$ cat config.mk
export PLATFORM = asap7
export DESIGN_NAME = logic_axi4_stream_merge
export DESIGN_NICKNAME = d
export VERILOG_FILES = /design/src/rtl/logic_axi4_stream_merge_pkg.sv /design/src/rtl/logic_arbiter_round_robin.sv /design/src/rtl/logic_axi4_stream_merge.sv
export SDC_FILE = /design/constraint.sdc
export NUM_CORES = 1
export LEC_CHECK = 0
export BUFFER_PORTS_ARGS = -buffer_cell BUFx2_ASAP7_75t_R
export CORE_MARGIN = 2
export CORE_UTILIZATION = 40
export CORNER = TC
export DETAILED_ROUTE_END_ITERATION = 7
export PLACE_DENSITY_LB_ADDON = 0.15
export SLEW_MARGIN = 20
export SYNTH_ARGS = -nofsm -noshare
export SYNTH_HDL_FRONTEND = slang
export SYNTH_SLANG_ARGS = --single-unit
$ cat constraint.sdc
# times in ps, capacitances in fF
create_clock -name aclk -period 1070 [get_ports aclk]
set_clock_uncertainty 5 [all_clocks]
set_input_delay 214 -clock aclk [delete_from_list [all_inputs] [get_ports aclk]]
set_output_delay 214 -clock aclk [all_outputs]
set_load 0.5 [all_outputs]
$ cat src/rtl/logic_axi4_stream_merge_pkg.sv
// logic_axi4_stream_merge_pkg: shared state type and index-width helper for the stream merge
package logic_axi4_stream_merge_pkg;
  typedef enum logic [0:0] {IDLE = 1'b0, LOCKED = 1'b1} state_t;
  function automatic int idx_width(input int n);
    return (n > 1) ? $clog2(n) : 1;
  endfunction
endpackage

$ cat src/rtl/logic_arbiter_round_robin.sv
// logic_arbiter_round_robin: combinational first-set search starting at a rotating pointer
module logic_arbiter_round_robin
  import logic_axi4_stream_merge_pkg::*;
#(
  parameter int N = 4,
  parameter int W = idx_width(N)
) (
  input  logic [N-1:0] i_request,
  input  logic [W-1:0] i_ptr,
  output logic [W-1:0] o_index,
  output logic         o_valid
);
  logic [W-1:0] w_idx;
  // scan from farthest to nearest so the nearest request to ptr wins
  always_comb begin
    o_index = '0;
    o_valid = 1'b0;
    w_idx = '0;
    for (int k = N - 1; k >= 0; k--) begin
      w_idx = W'((int'(i_ptr) + k) % N);
      if (i_request[w_idx]) begin
        o_index = w_idx;
        o_valid = 1'b1;
      end
    end
  end
endmodule

$ cat src/rtl/logic_axi4_stream_merge.sv
// logic_axi4_stream_merge: packet-aware round-robin merge of several AXI4-Stream sources into one registered sink
module logic_axi4_stream_merge
  import logic_axi4_stream_merge_pkg::*;
#(
  parameter int INPUTS      = 4,
  parameter int TDATA_BYTES = 4,
  parameter int TDEST_WIDTH = 1,
  parameter int TUSER_WIDTH = 1,
  parameter int TID_WIDTH   = 1,
  parameter bit USE_TLAST   = 1,
  parameter bit USE_TKEEP   = 1,
  parameter bit USE_TSTRB   = 1
) (
  input  logic                                       aclk,
  input  logic                                       areset,
  input  logic [INPUTS-1:0]                          rx_tvalid,
  input  logic [INPUTS-1:0]                          rx_tlast,
  input  logic [INPUTS-1:0][TDATA_BYTES-1:0][7:0]    rx_tdata,
  input  logic [INPUTS-1:0][TDATA_BYTES-1:0]         rx_tstrb,
  input  logic [INPUTS-1:0][TDATA_BYTES-1:0]         rx_tkeep,
  input  logic [INPUTS-1:0][TDEST_WIDTH-1:0]         rx_tdest,
  input  logic [INPUTS-1:0][TUSER_WIDTH-1:0]         rx_tuser,
  input  logic [INPUTS-1:0][TID_WIDTH-1:0]           rx_tid,
  output logic [INPUTS-1:0]                          rx_tready,
  output logic                                       tx_tvalid,
  output logic                                       tx_tlast,
  output logic [TDATA_BYTES-1:0][7:0]                tx_tdata,
  output logic [TDATA_BYTES-1:0]                     tx_tstrb,
  output logic [TDATA_BYTES-1:0]                     tx_tkeep,
  output logic [TDEST_WIDTH-1:0]                     tx_tdest,
  output logic [TUSER_WIDTH-1:0]                     tx_tuser,
  output logic [TID_WIDTH-1:0]                       tx_tid,
  input  logic                                       tx_tready
);
  localparam int W = idx_width(INPUTS);
  state_t                      r_state;
  logic [W-1:0]                r_grant, r_ptr;
  logic                        r_tvalid, r_tlast;
  logic [TDATA_BYTES-1:0][7:0] r_tdata;
  logic [TDATA_BYTES-1:0]      r_tstrb, r_tkeep;
  logic [TDEST_WIDTH-1:0]      r_tdest;
  logic [TUSER_WIDTH-1:0]      r_tuser;
  logic [TID_WIDTH-1:0]        r_tid;
  logic [W-1:0]                w_sel, w_arb_idx, w_next_ptr;
  logic                        w_arb_valid, w_free, w_xfer, w_last;
  logic_arbiter_round_robin #(.N(INPUTS), .W(W)) u_arb (
    .i_request(rx_tvalid),
    .i_ptr    (r_ptr),
    .o_index  (w_arb_idx),
    .o_valid  (w_arb_valid)
  );
  assign w_free     = !r_tvalid || tx_tready;
  assign w_sel      = (r_state == LOCKED) ? r_grant : w_arb_idx;
  assign w_xfer     = rx_tvalid[w_sel] && rx_tready[w_sel];
  assign w_last     = !USE_TLAST || rx_tlast[w_sel];
  assign w_next_ptr = (int'(w_sel) == INPUTS - 1) ? '0 : w_sel + W'(1);
  // in IDLE with nothing requesting, no source is offered ready
  always_comb begin
    rx_tready = '0;
    for (int g = 0; g < INPUTS; g++)
      rx_tready[g] = w_free && !areset && (r_state == LOCKED || w_arb_valid) && (w_sel == W'(g));
  end
  always_ff @(posedge aclk) begin
    if (areset) begin
      r_state  <= IDLE;
      r_grant  <= '0;
      r_ptr    <= '0;
      r_tvalid <= 1'b0;
      r_tlast  <= 1'b0;
      r_tdata  <= '0;
      r_tstrb  <= '0;
      r_tkeep  <= '0;
      r_tdest  <= '0;
      r_tuser  <= '0;
      r_tid    <= '0;
    end else begin
      if (w_free) r_tvalid <= w_xfer;
      if (w_xfer) begin
        r_tlast <= w_last;
        r_tdata <= rx_tdata[w_sel];
        r_tstrb <= rx_tstrb[w_sel];
        r_tkeep <= rx_tkeep[w_sel];
        r_tdest <= rx_tdest[w_sel];
        r_tuser <= rx_tuser[w_sel];
        r_tid   <= rx_tid[w_sel];
        r_state <= w_last ? IDLE : LOCKED;
        r_grant <= w_sel;
        if (w_last) r_ptr <= w_next_ptr;
      end
    end
  end
  assign tx_tvalid = r_tvalid;
  assign tx_tlast  = USE_TLAST ? r_tlast : 1'b1;
  assign tx_tdata  = r_tdata;
  assign tx_tstrb  = USE_TSTRB ? r_tstrb : '1;
  assign tx_tkeep  = USE_TKEEP ? r_tkeep : '1;
  assign tx_tdest  = r_tdest;
  assign tx_tuser  = r_tuser;
  assign tx_tid    = r_tid;
endmodule

==> results of run 1 <==
stage by stage:
stage / utilization, % / hold WS (ps) / instances / worst slack, ps / power [mW]
floorplan: - / 58.8 / 509 / 439 / 0.282
global placement: 53.4 / 61.0 / 775 / 341 / 0.314
detailed placement: 53.4 / 62.9 / 775 / 338 / 0.316
CTS: 54.1 / 62.3 / 783 / 338 / 0.348
global route: 54.3 / 64.5 / 785 / 415 / 0.364
finish: 54.3 / 61.2 / 785 / 432 / 0.349
cells by family after synthesis:
group,after synthesis
compound gates,63
buf+inv,106
flops,50
xor+xnor,1
simple gates,289
synthesized netlist by cell type (all sizes together):
| cell type | count |
|---|---|
| AO221 | 2 |
| AO21 | 1 |
| AOI211 | 3 |
| BUF | 54 |
| AND2 | 4 |
| NOR2 | 6 |
| AO32 | 1 |
| AND4 | 2 |
| DFFHQN | 50 |
| INV | 52 |
| XNOR2 | 1 |
| NAND2 | 48 |
| OR2 | 3 |
| OA31 | 1 |
| AND3 | 179 |
| OR3 | 3 |
| OAI21 | 3 |
| OA21 | 3 |
| OA211 | 47 |
| AO31 | 2 |
| OR4 | 44 |
flip-flops by register name, summed over array words and instances, names as in the netlist:
signal	count
r_grant	2
r_state	1
tx_tdata	32
r_ptr	2
tx_tid	1
tx_tkeep	4
tx_tstrb	4
tx_tlast	1
tx_tuser	1
tx_tdest	1
tx_tvalid	1
final timing paths:
kind | start | end | slack [ps] | cells after the start
max | rx_tvalid[2] | tx_tdata[31] | 432 | 11
min | tx_tvalid | tx_tvalid | 61 | 2
min reg2reg | tx_tvalid | tx_tvalid | 61 | 2
max reg2reg | r_ptr[0] | tx_tdata[31] | 535 | 10
power breakdown:
| part | leakage (nW) | switching [mW] | total, mW | internal (mW) |
|---|---|---|---|---|
| Combinational | 49.1 | 0.108 | 0.221 | 0.113 |
| Clock | 1.11 | 0.0173 | 0.0323 | 0.0150 |
| Sequential | 11.2 | 0.0116 | 0.0956 | 0.0840 |
layout by cell type (no fill, tap or decap), types with 4 or more instances in the layout:
cell type | synthesis | layout
NAND2x1 | 48 | 48
NOR2x1 | 6 | 6
BUFx2 | 47 | 232
OR4x1 | 44 | 44
BUFx4 | 0 | 5
AND2x2 | 4 | 4
DFFHQNx1 | 50 | 50
BUFx3 | 5 | 4
AND3x1 | 179 | 179
INVx1 | 52 | 51
OA211x2 | 47 | 47
cell type report:
cell class | count | area, um2
flip-flops and latches | 50 | 14.6
multi-input cells | 353 | 34.0
well taps | 84 | 2.45
clock buffers | 8 | 0.904
fillers | 780 | 60.5
inverters | 52 | 2.29
repair buffers | 238 | 17.6
layer usage:
metal	wire [um]	part of all wire [%]	up-vias	GRT usage, %
M7	0	0	-	0
M6	0	0	6	0
M5	180	10	6	4.72
M4	280	16	141	5.75
M3	733	41	470	14.4
M2	603	34	2763	16.8
M1	-	-	2198	-
worst max-delay path, cell delays in order:
cell	delay, ps
BUFx2	24
AND2x2	23
AO32x1	31
OA31x2	32
OR2x2	29
BUFx3	73
OA211x2	70
OR3x1	34
BUFx6f	39
NAND2x1	32
OA211x2	32
==> results.yml, run 1 <==
grt:
  grt_overflow_total: 0
  grt_max_degree: 95
  grt_pass1_vias: 5189
  grt_usage_pct: 8.40
  grt_pass1_wl_mm: 2.70
job:
  drv_cap: 0
pwr:
  p_per_area_nw_per_um2: 4860
  ir_drop_mv: 1.63
  leakage_nw: 61.4
worst_setup_path:
  worst-setup-path-type: "in -> reg"
  critical_path_arrival_ps: 679
  cp-end-kind: "flop"
  crit_required_ps: 1111
  path_max_fanout: 94
  worstSetupStartpointType: "input pin"
detailed_routing:
  route.detailed.drc: 0
  detail-route-antenna-nets: 0
  wl_mm: 1.80
  wl_per_cell_um: 2.29
  drt_iter0_drc: 151
  avgViaCountPerCell: 7.11
  vias: 5584
  first_pass_iters: 4
floorplanning:
  rows: 42
  coreArea_um2: 132
  die_h_um: 15.7
  dieArea_um2: 247
  die_w_um: 15.7
  io-pin-count: 232
  initial_core_util_pct: 41.6
timing:
  relSlewSlack_pct: 23.5
  fin_crit_sh_pct: 59.6
  hold_viol: 0
  layout_min_cycle_time_ps: 638
  setup_viol: 0
  slew_violations: 0
  max_clock_freq_mhz: 1570
  rsz0062_at_grt: "false"
  tightest_slew_ps: 245
  setup_tns_ps: 0
clock_tree:
  clkTransAtPathRegs_ps: 28
  cts_tree: "built"
  cts_root_buf: "BUFx4"
  cts_setup_buffers: 0
  cts_max_level: 2
  clock_latency_ps: 60
  clockBufferDepth: 2
  hold_buffers: 0
  ctsResizeCount: 0
  numCtsBuffers: 5
  cts_sinks: 50
cells_and_area:
  n_antenna_cell: 0
  design_area_um2: 71.8
  final_layout_size_suffix_gt1_share_pct: 43.9
  fin_nets: 883
  syn_to_final_growth_pct: 30.6
placed_design:
  port_buffers: 231
  hpwl_mm: 1.36
  placed_area_um2: 70.6
  gp_congestion: 0.578
yosys:
  synth_nets: 692
  synth_comb_area_leader: "simple AND/OR/NAND/NOR gates"
  synth-simple-area-share_pct: 47.2
  synth_area_per_cell_um2: 0.108
  synth-compound-area-share_pct: 14.3
  synth_top_area_cell: "AND3x1"
  synth.distinct_cells: 23
  synthXorXnorAreaFrac_pct: 0.292
  synth_area_leaders: "AND3x1 28%, DFFHQNx1 27%, OA211x2 10%"
  synth_top_area_share_pct: 28.5
  syn-instance-count: 509
  syn_area_um2: 55.0
  ys_ff_latch: 50
  ys_seq_area_share_pct: 26.5
  synth_warnings: 1
  synthAdderAreaFrac_pct: 0
status:
  status: "finished, final reports clean"
min_path:
  hold_path.class: "reg -> reg"
No activity file was read; power rests on OpenSTA's default activity.
==> inputs of run 2 (changes only) <==
--- a/config.mk
+++ b/config.mk
@@ -5,6 +5,7 @@
 export SDC_FILE = /design/constraint.sdc
 export NUM_CORES = 1
 export LEC_CHECK = 0
+export ABC_AREA = 1
 export BUFFER_PORTS_ARGS = -buffer_cell BUFx2_ASAP7_75t_R
 export CORE_MARGIN = 2
 export CORE_UTILIZATION = 40
==> constraint.sdc (replaced) <==
# times in ps, capacitances in fF
create_clock -name aclk -period 599 [get_ports aclk]
set_clock_uncertainty 5 [all_clocks]
set_input_delay 119.8 -clock aclk [delete_from_list [all_inputs] [get_ports aclk]]
set_output_delay 119.8 -clock aclk [all_outputs]
set_load 0.5 [all_outputs]
==> run 2 against run 1 <==
  * Via count up 6.2%
  * First-iteration DRC count up 2.0%
  * Setup slack worse by 410 ps
  * Critical path type is now reg -> out
==> results.yml, run 2 <==
detailed_routing:
  wl_per_cell_um: 2.15
  detail-route-antenna-nets: 0
  avgViaCountPerCell: 6.44
  wl_mm: 1.98
  drt_iter0_drc: 154
  vias: 5932
  route.m3.wl_um: 844
  wl_m2_um: 651
  route.detailed.drc: 0
  route.m4.wl_um: 215
  first_pass_iters: 3
cells_and_area:
  mostFrequentLayoutCells: "233 x BUFx2, 122 x NOR2x1, 100 x NAND2x1, 70 x AO21x1, 66 x AND3x1"
  fin_nets: 1010
  syn_to_final_growth_pct: 25.5
  final_common_cell: "BUFx2"
  largest_register_ffs: 32
  final_layout_size_suffix_gt1_share_pct: 32.2
  fillers: 944
  n_antenna_cell: 0
yosys:
  synth_nets: 806
  syn_area_um2: 66.4
  synth_top_area_cell: "DFFHQNx1"
  syn-instance-count: 623
  synth_warnings: 1
  ys_ff_latch: 50
  ys_async_sr_fraction_pct: 0
  synth.most_common_cell: "NOR2x1"
  ys_top_cells_by_count: "122 x NOR2x1, 100 x NAND2x1, 70 x AO21x1"
  synth_ff_type: "DFFHQNx1"
  synth_area_per_cell_um2: 0.107
  synth.distinct_cells: 28
  synth_top_area_share_pct: 22.0
  synth_area_leaders: "DFFHQNx1 22%, NOR2x1 16%, NAND2x1 13%"
  ys_seq_area_share_pct: 22.0
timing:
  max_clock_freq_mhz: 1740
  setup_tns_ps: 0
  tightest_slew_ps: 170
  relSlewSlack_pct: 46.9
  setup_viol: 0
  rsz0062_at_grt: "false"
  slew_violations: 0
  layout_min_cycle_time_ps: 573
  hold_viol: 0
  fin_crit_sh_pct: 95.7
worst_setup_path:
  critical_path_arrival_ps: 449
  cp-end-kind: "output pin"
  r2r_start: "r_ptr[0]"
  worstSetupStartpointType: "flop"
  crit_required_ps: 474
  worst-setup-path-type: "reg -> out"
  r2r_end: "tx_tdata[8]"
  rr_worst_depth: 14
  path_max_fanout: 18
  r2r_slack_ps: 88
status:
  status: "finished, final reports clean"
placed_design:
  hpwl_mm: 1.62
  gp_congestion: 0.565
  port_buffers: 231
floorplanning:
  coreArea_um2: 162
  die_h_um: 16.9
  io-pin-count: 232
  rows: 47
  die_w_um: 16.9
  initial_core_util_pct: 40.9
  dieArea_um2: 285
grt:
  grt_overflow_total: 0
  grt_pass1_vias: 5632
  grt_max_degree: 61
  grt_pass1_wl_mm: 2.99
  grt_usage_pct: 8.25
clock_tree:
  clock_latency_ps: 59
  cts_max_level: 2
  hold_buffers: 0
  cts_setup_buffers: 0
  clockBufferDepth: 2
  ctsResizeCount: 0
  cts_tree: "built"
  clkTransAtPathRegs_ps: 26
  cts_root_buf: "BUFx4"
  numCtsBuffers: 5
  cts_sinks: 50
min_path:
  hp-start: "r_grant[1]"
  whs_path_depth: 1
  hold_path.class: "reg -> reg"
  hold_path_end: "r_grant[1]"
job:
  drv_cap: 0
==> run 2: cell types whose count changed after synthesis, sizes merged, moves of 3 or more <==
| cell | before | now |
|---|---|---|
| NAND2 | 48 | 105 |
| OR2 | 3 | 0 |
| OR4 | 44 | 0 |
| AOI21 | 0 | 43 |
| BUF | 54 | 44 |
| OA211 | 47 | 0 |
| AOI22 | 0 | 19 |
| AND3 | 179 | 66 |
| NOR2 | 6 | 123 |
| OAI21 | 3 | 15 |
| INV | 52 | 70 |
| AO21 | 1 | 70 |
| NAND3 | 0 | 6 |
==> run 2: kinds of logic after synthesis <==
family / after synthesis / synth area share [%]
XOR/XNOR: 2 / 0.527
AO/OA/AOI/OAI: 149 / 24.0
buffers and inverters: 114 / 11.4
AND/OR/NAND/NOR: 308 / 42.0
flip-flops: 50 / 22.0
==> run 2: per-layer routing <==
layer | vias to the layer above | share of wire, % | global-route usage [%]
M1 | 2405 | - | -
M2 | 2974 | 33 | 15.7
M3 | 369 | 43 | 15.1
M4 | 184 | 11 | 3.81
M5 | 0 | 13 | 6.29
M6 | 0 | 0 | 0
M7 | - | 0 | 0
==> run 2: how the worst max path moves through the flow <==
| stage | start | slack (ps) | cells past startpoint | endpoint |
|---|---|---|---|---|
| after CTS | r_ptr[0] | 27 | 12 | rx_tready[1] |
| after floorplan | rx_tvalid[2] | 103 | 12 | rx_tready[0] |
| after global routing | r_ptr[0] | 7 | 13 | rx_tready[1] |
| after detailed placement | rx_tvalid[2] | 70 | 16 | tx_tdata[28] |
| after global placement | rx_tvalid[2] | 78 | 13 | rx_tready[1] |
| final | r_ptr[0] | 26 | 12 | rx_tready[1] |
==> run 2: layout make-up <==
class	count	area (um2)	share of cell area, %
inverter	70	3.30	3.96
timing repair buffer	241	17.8	21.4
multi-input combinational	459	44.2	53.1
sequential	50	14.6	17.5
clock buffer	7	0.656	0.788
tap	94	2.74	3.29
==> run 2: critical path: stages (launching register included) <==
cell	delay, ps
DFFHQNx1	100
NAND2x1	46
AOI21x1	29
NOR2x2	18
INVx2	11
AO21x1	28
INVx2	11
OAI21x1	17
NAND2x2	26
INVx4	30
NAND2x2	28
NOR2x1	15
BUFx2	22
==> run 2: through the flow <==
stage                     util (%)  setup slack, ps  std cells  instance area (um2)  hold slack [ps]
after global routing          51.3             7.47        921                 83.3             61.6
after CTS                     51.3             26.7        921                 83.3             58.6
after global placement        50.9             77.8        914                 82.6             57.9
after floorplan                  -              103        623                 66.4             55.4
final                         51.3             25.5        921                 83.3             58.1
after detailed placement      50.9             69.9        914                 82.6             57.5
Power of run 2 is not shown: default switching activity piles up to over one toggle a cycle in this logic, so the estimate is an artifact.
==> inputs of run 3 (changes only) <==
--- a/config.mk
+++ b/config.mk
@@ -7,8 +7,10 @@
 export LEC_CHECK = 0
 export ABC_AREA = 1
 export BUFFER_PORTS_ARGS = -buffer_cell BUFx2_ASAP7_75t_R
+export CELL_PAD_IN_SITES_DETAIL_PLACEMENT = 1
+export CELL_PAD_IN_SITES_GLOBAL_PLACEMENT = 2
 export CORE_MARGIN = 2
-export CORE_UTILIZATION = 40
+export CORE_UTILIZATION = 28
 export CORNER = TC
 export DETAILED_ROUTE_END_ITERATION = 7
 export PLACE_DENSITY_LB_ADDON = 0.15
==> run 3 against run 2 <==
  * Critical path depth unchanged
  * Critical path type unchanged
  * Design area up 1.2%
  * Critical endpoint unchanged
  * Sequential share of layout area down 0.18 points
==> results.yml, run 3 (synthesized netlist as in run 2, its figures left out) <==
status:
  status: "finished, final reports clean"
floorplanning:
  io-pin-count: 232
  dieArea_um2: 376
  die_h_um: 19.4
  initial_core_util_pct: 28.6
  rows: 56
  die_w_um: 19.4
  coreArea_um2: 232
grt:
  grt_pass1_wl_mm: 3.36
  grt_overflow_total: 0
  grt_usage_pct: 7.03
  grt_max_degree: 50
  grt_pass1_vias: 6006
cells_and_area:
  mostFrequentLayoutCells: "231 x BUFx2, 122 x NOR2x1, 100 x NAND2x1, 70 x AO21x1, 66 x AND3x1"
  multi_input_area_um2: 44.2
  syn_to_final_growth_pct: 27.0
  fillers: 1602
  n_antenna_cell: 0
  fin_nets: 1012
  final_layout_size_suffix_gt1_share_pct: 32.5
  final_common_cell: "BUFx2"
  finalNonFillerCells: 942
  seq_area_um2: 14.6
  largest_register_ffs: 32
placed_design:
  port_buffers: 231
  gp_congestion: 0.524
  hpwl_mm: 1.86
  place_inst: 934
clock_tree:
  clkTransAtPathRegs_ps: 29
  cts_sinks: 50
  clockBufferDepth: 2
  ctsResizeCount: 0
  hold_buffers: 0
  clock_latency_ps: 63
  cts_root_buf: "BUFx4"
  cts_max_level: 2
  cts_tree: "built"
  numCtsBuffers: 5
  cts_setup_buffers: 0
timing:
  fin_crit_sh_pct: 94.0
  setup_viol: 0
  fin_hold_ws_ps: 58.1
  layout_min_cycle_time_ps: 563
  setup_tns_ps: 0
  max_clock_freq_mhz: 1780
  relSlewSlack_pct: 35.5
  rsz0062_at_grt: "false"
  slew_violations: 0
  tightest_slew_ps: 206
  hold_viol: 0
worst_setup_path:
  crit_chain: "NAND2x1 > AOI21x1 > NOR2x2 > INVx2 > AO21x1 > INVx2 > OAI21x1 > NAND2x2 > INVx4 > NAND2x2 > NOR2x1 > BUFx2"
  crit_slowest_cell: "DFFHQNx2"
  crit_required_ps: 474
  crit_path_max_incr_delay_ps: 93
  cp-end-kind: "output pin"
  worst-setup-path-type: "reg -> out"
  worstSetupStartpointType: "flop"
  path_max_fanout: 25
  critical_path_arrival_ps: 438
detailed_routing:
  wl_mm: 2.25
  wl_m2_um: 857
  route.m4.wl_um: 195
  avgViaCountPerCell: 6.24
  drt_iter0_drc: 79
  vias: 5880
  route.detailed.drc: 0
  wl_per_cell_um: 2.38
  detail-route-antenna-nets: 0
  first_pass_iters: 3
  route.m3.wl_um: 900
min_path:
  hold_path.class: "reg -> reg"
job:
  drv_cap: 0
## run 3: cell types whose count changed in the layout (fill, tap and decap cells not counted), sizes merged
cell	previous run	this run
BUF	248	249
INV	70	72
## run 3: layer usage
layer	track usage [%]	part of all wire [%]
M7	0	0
M6	0	0
M4	3.66	8.7
M2	14.0	38
M5	5.44	13
M3	11.9	40
## run 3: per-stage QoR
step | utilization, % | instance area [um2] | setup slack, ps
floorplan | - | 66.4 | 103
global placement | 35.9 | 83.3 | 51.5
detailed placement | 35.9 | 83.3 | 45.7
CTS | 36.3 | 84.2 | 11.1
global route | 36.3 | 84.3 | 10.0
finish | 36.3 | 84.3 | 35.8
## run 3: worst paths after layout
kind | startpoint | to | slack, ps | cells after the start
worst max register to register | r_ptr[0] | tx_tdata[26] | 74 | 14
worst max-delay path | r_ptr[0] | rx_tready[1] | 36 | 12
worst min-delay path | r_grant[1] | r_grant[1] | 58 | 1
worst min register to register | r_grant[1] | r_grant[1] | 58 | 1
## run 3: critical path, delay by kind of cell (launching register included)
family	cells	cell delay, ps
compound gates	3	71
buf+inv	4	79
flops	1	93
simple gates	5	129
## run 3: final cells by class
type / instances / share of cell area [%]
clock inverter: 2 / 0.225
multi-input combinational: 459 / 52.4
sequential: 50 / 17.3
tap: 112 / 3.88
clock buffer: 6 / 0.848
inverter: 70 / 3.91
timing repair buffer: 243 / 21.4
Power of run 3 is left out for the same reason.
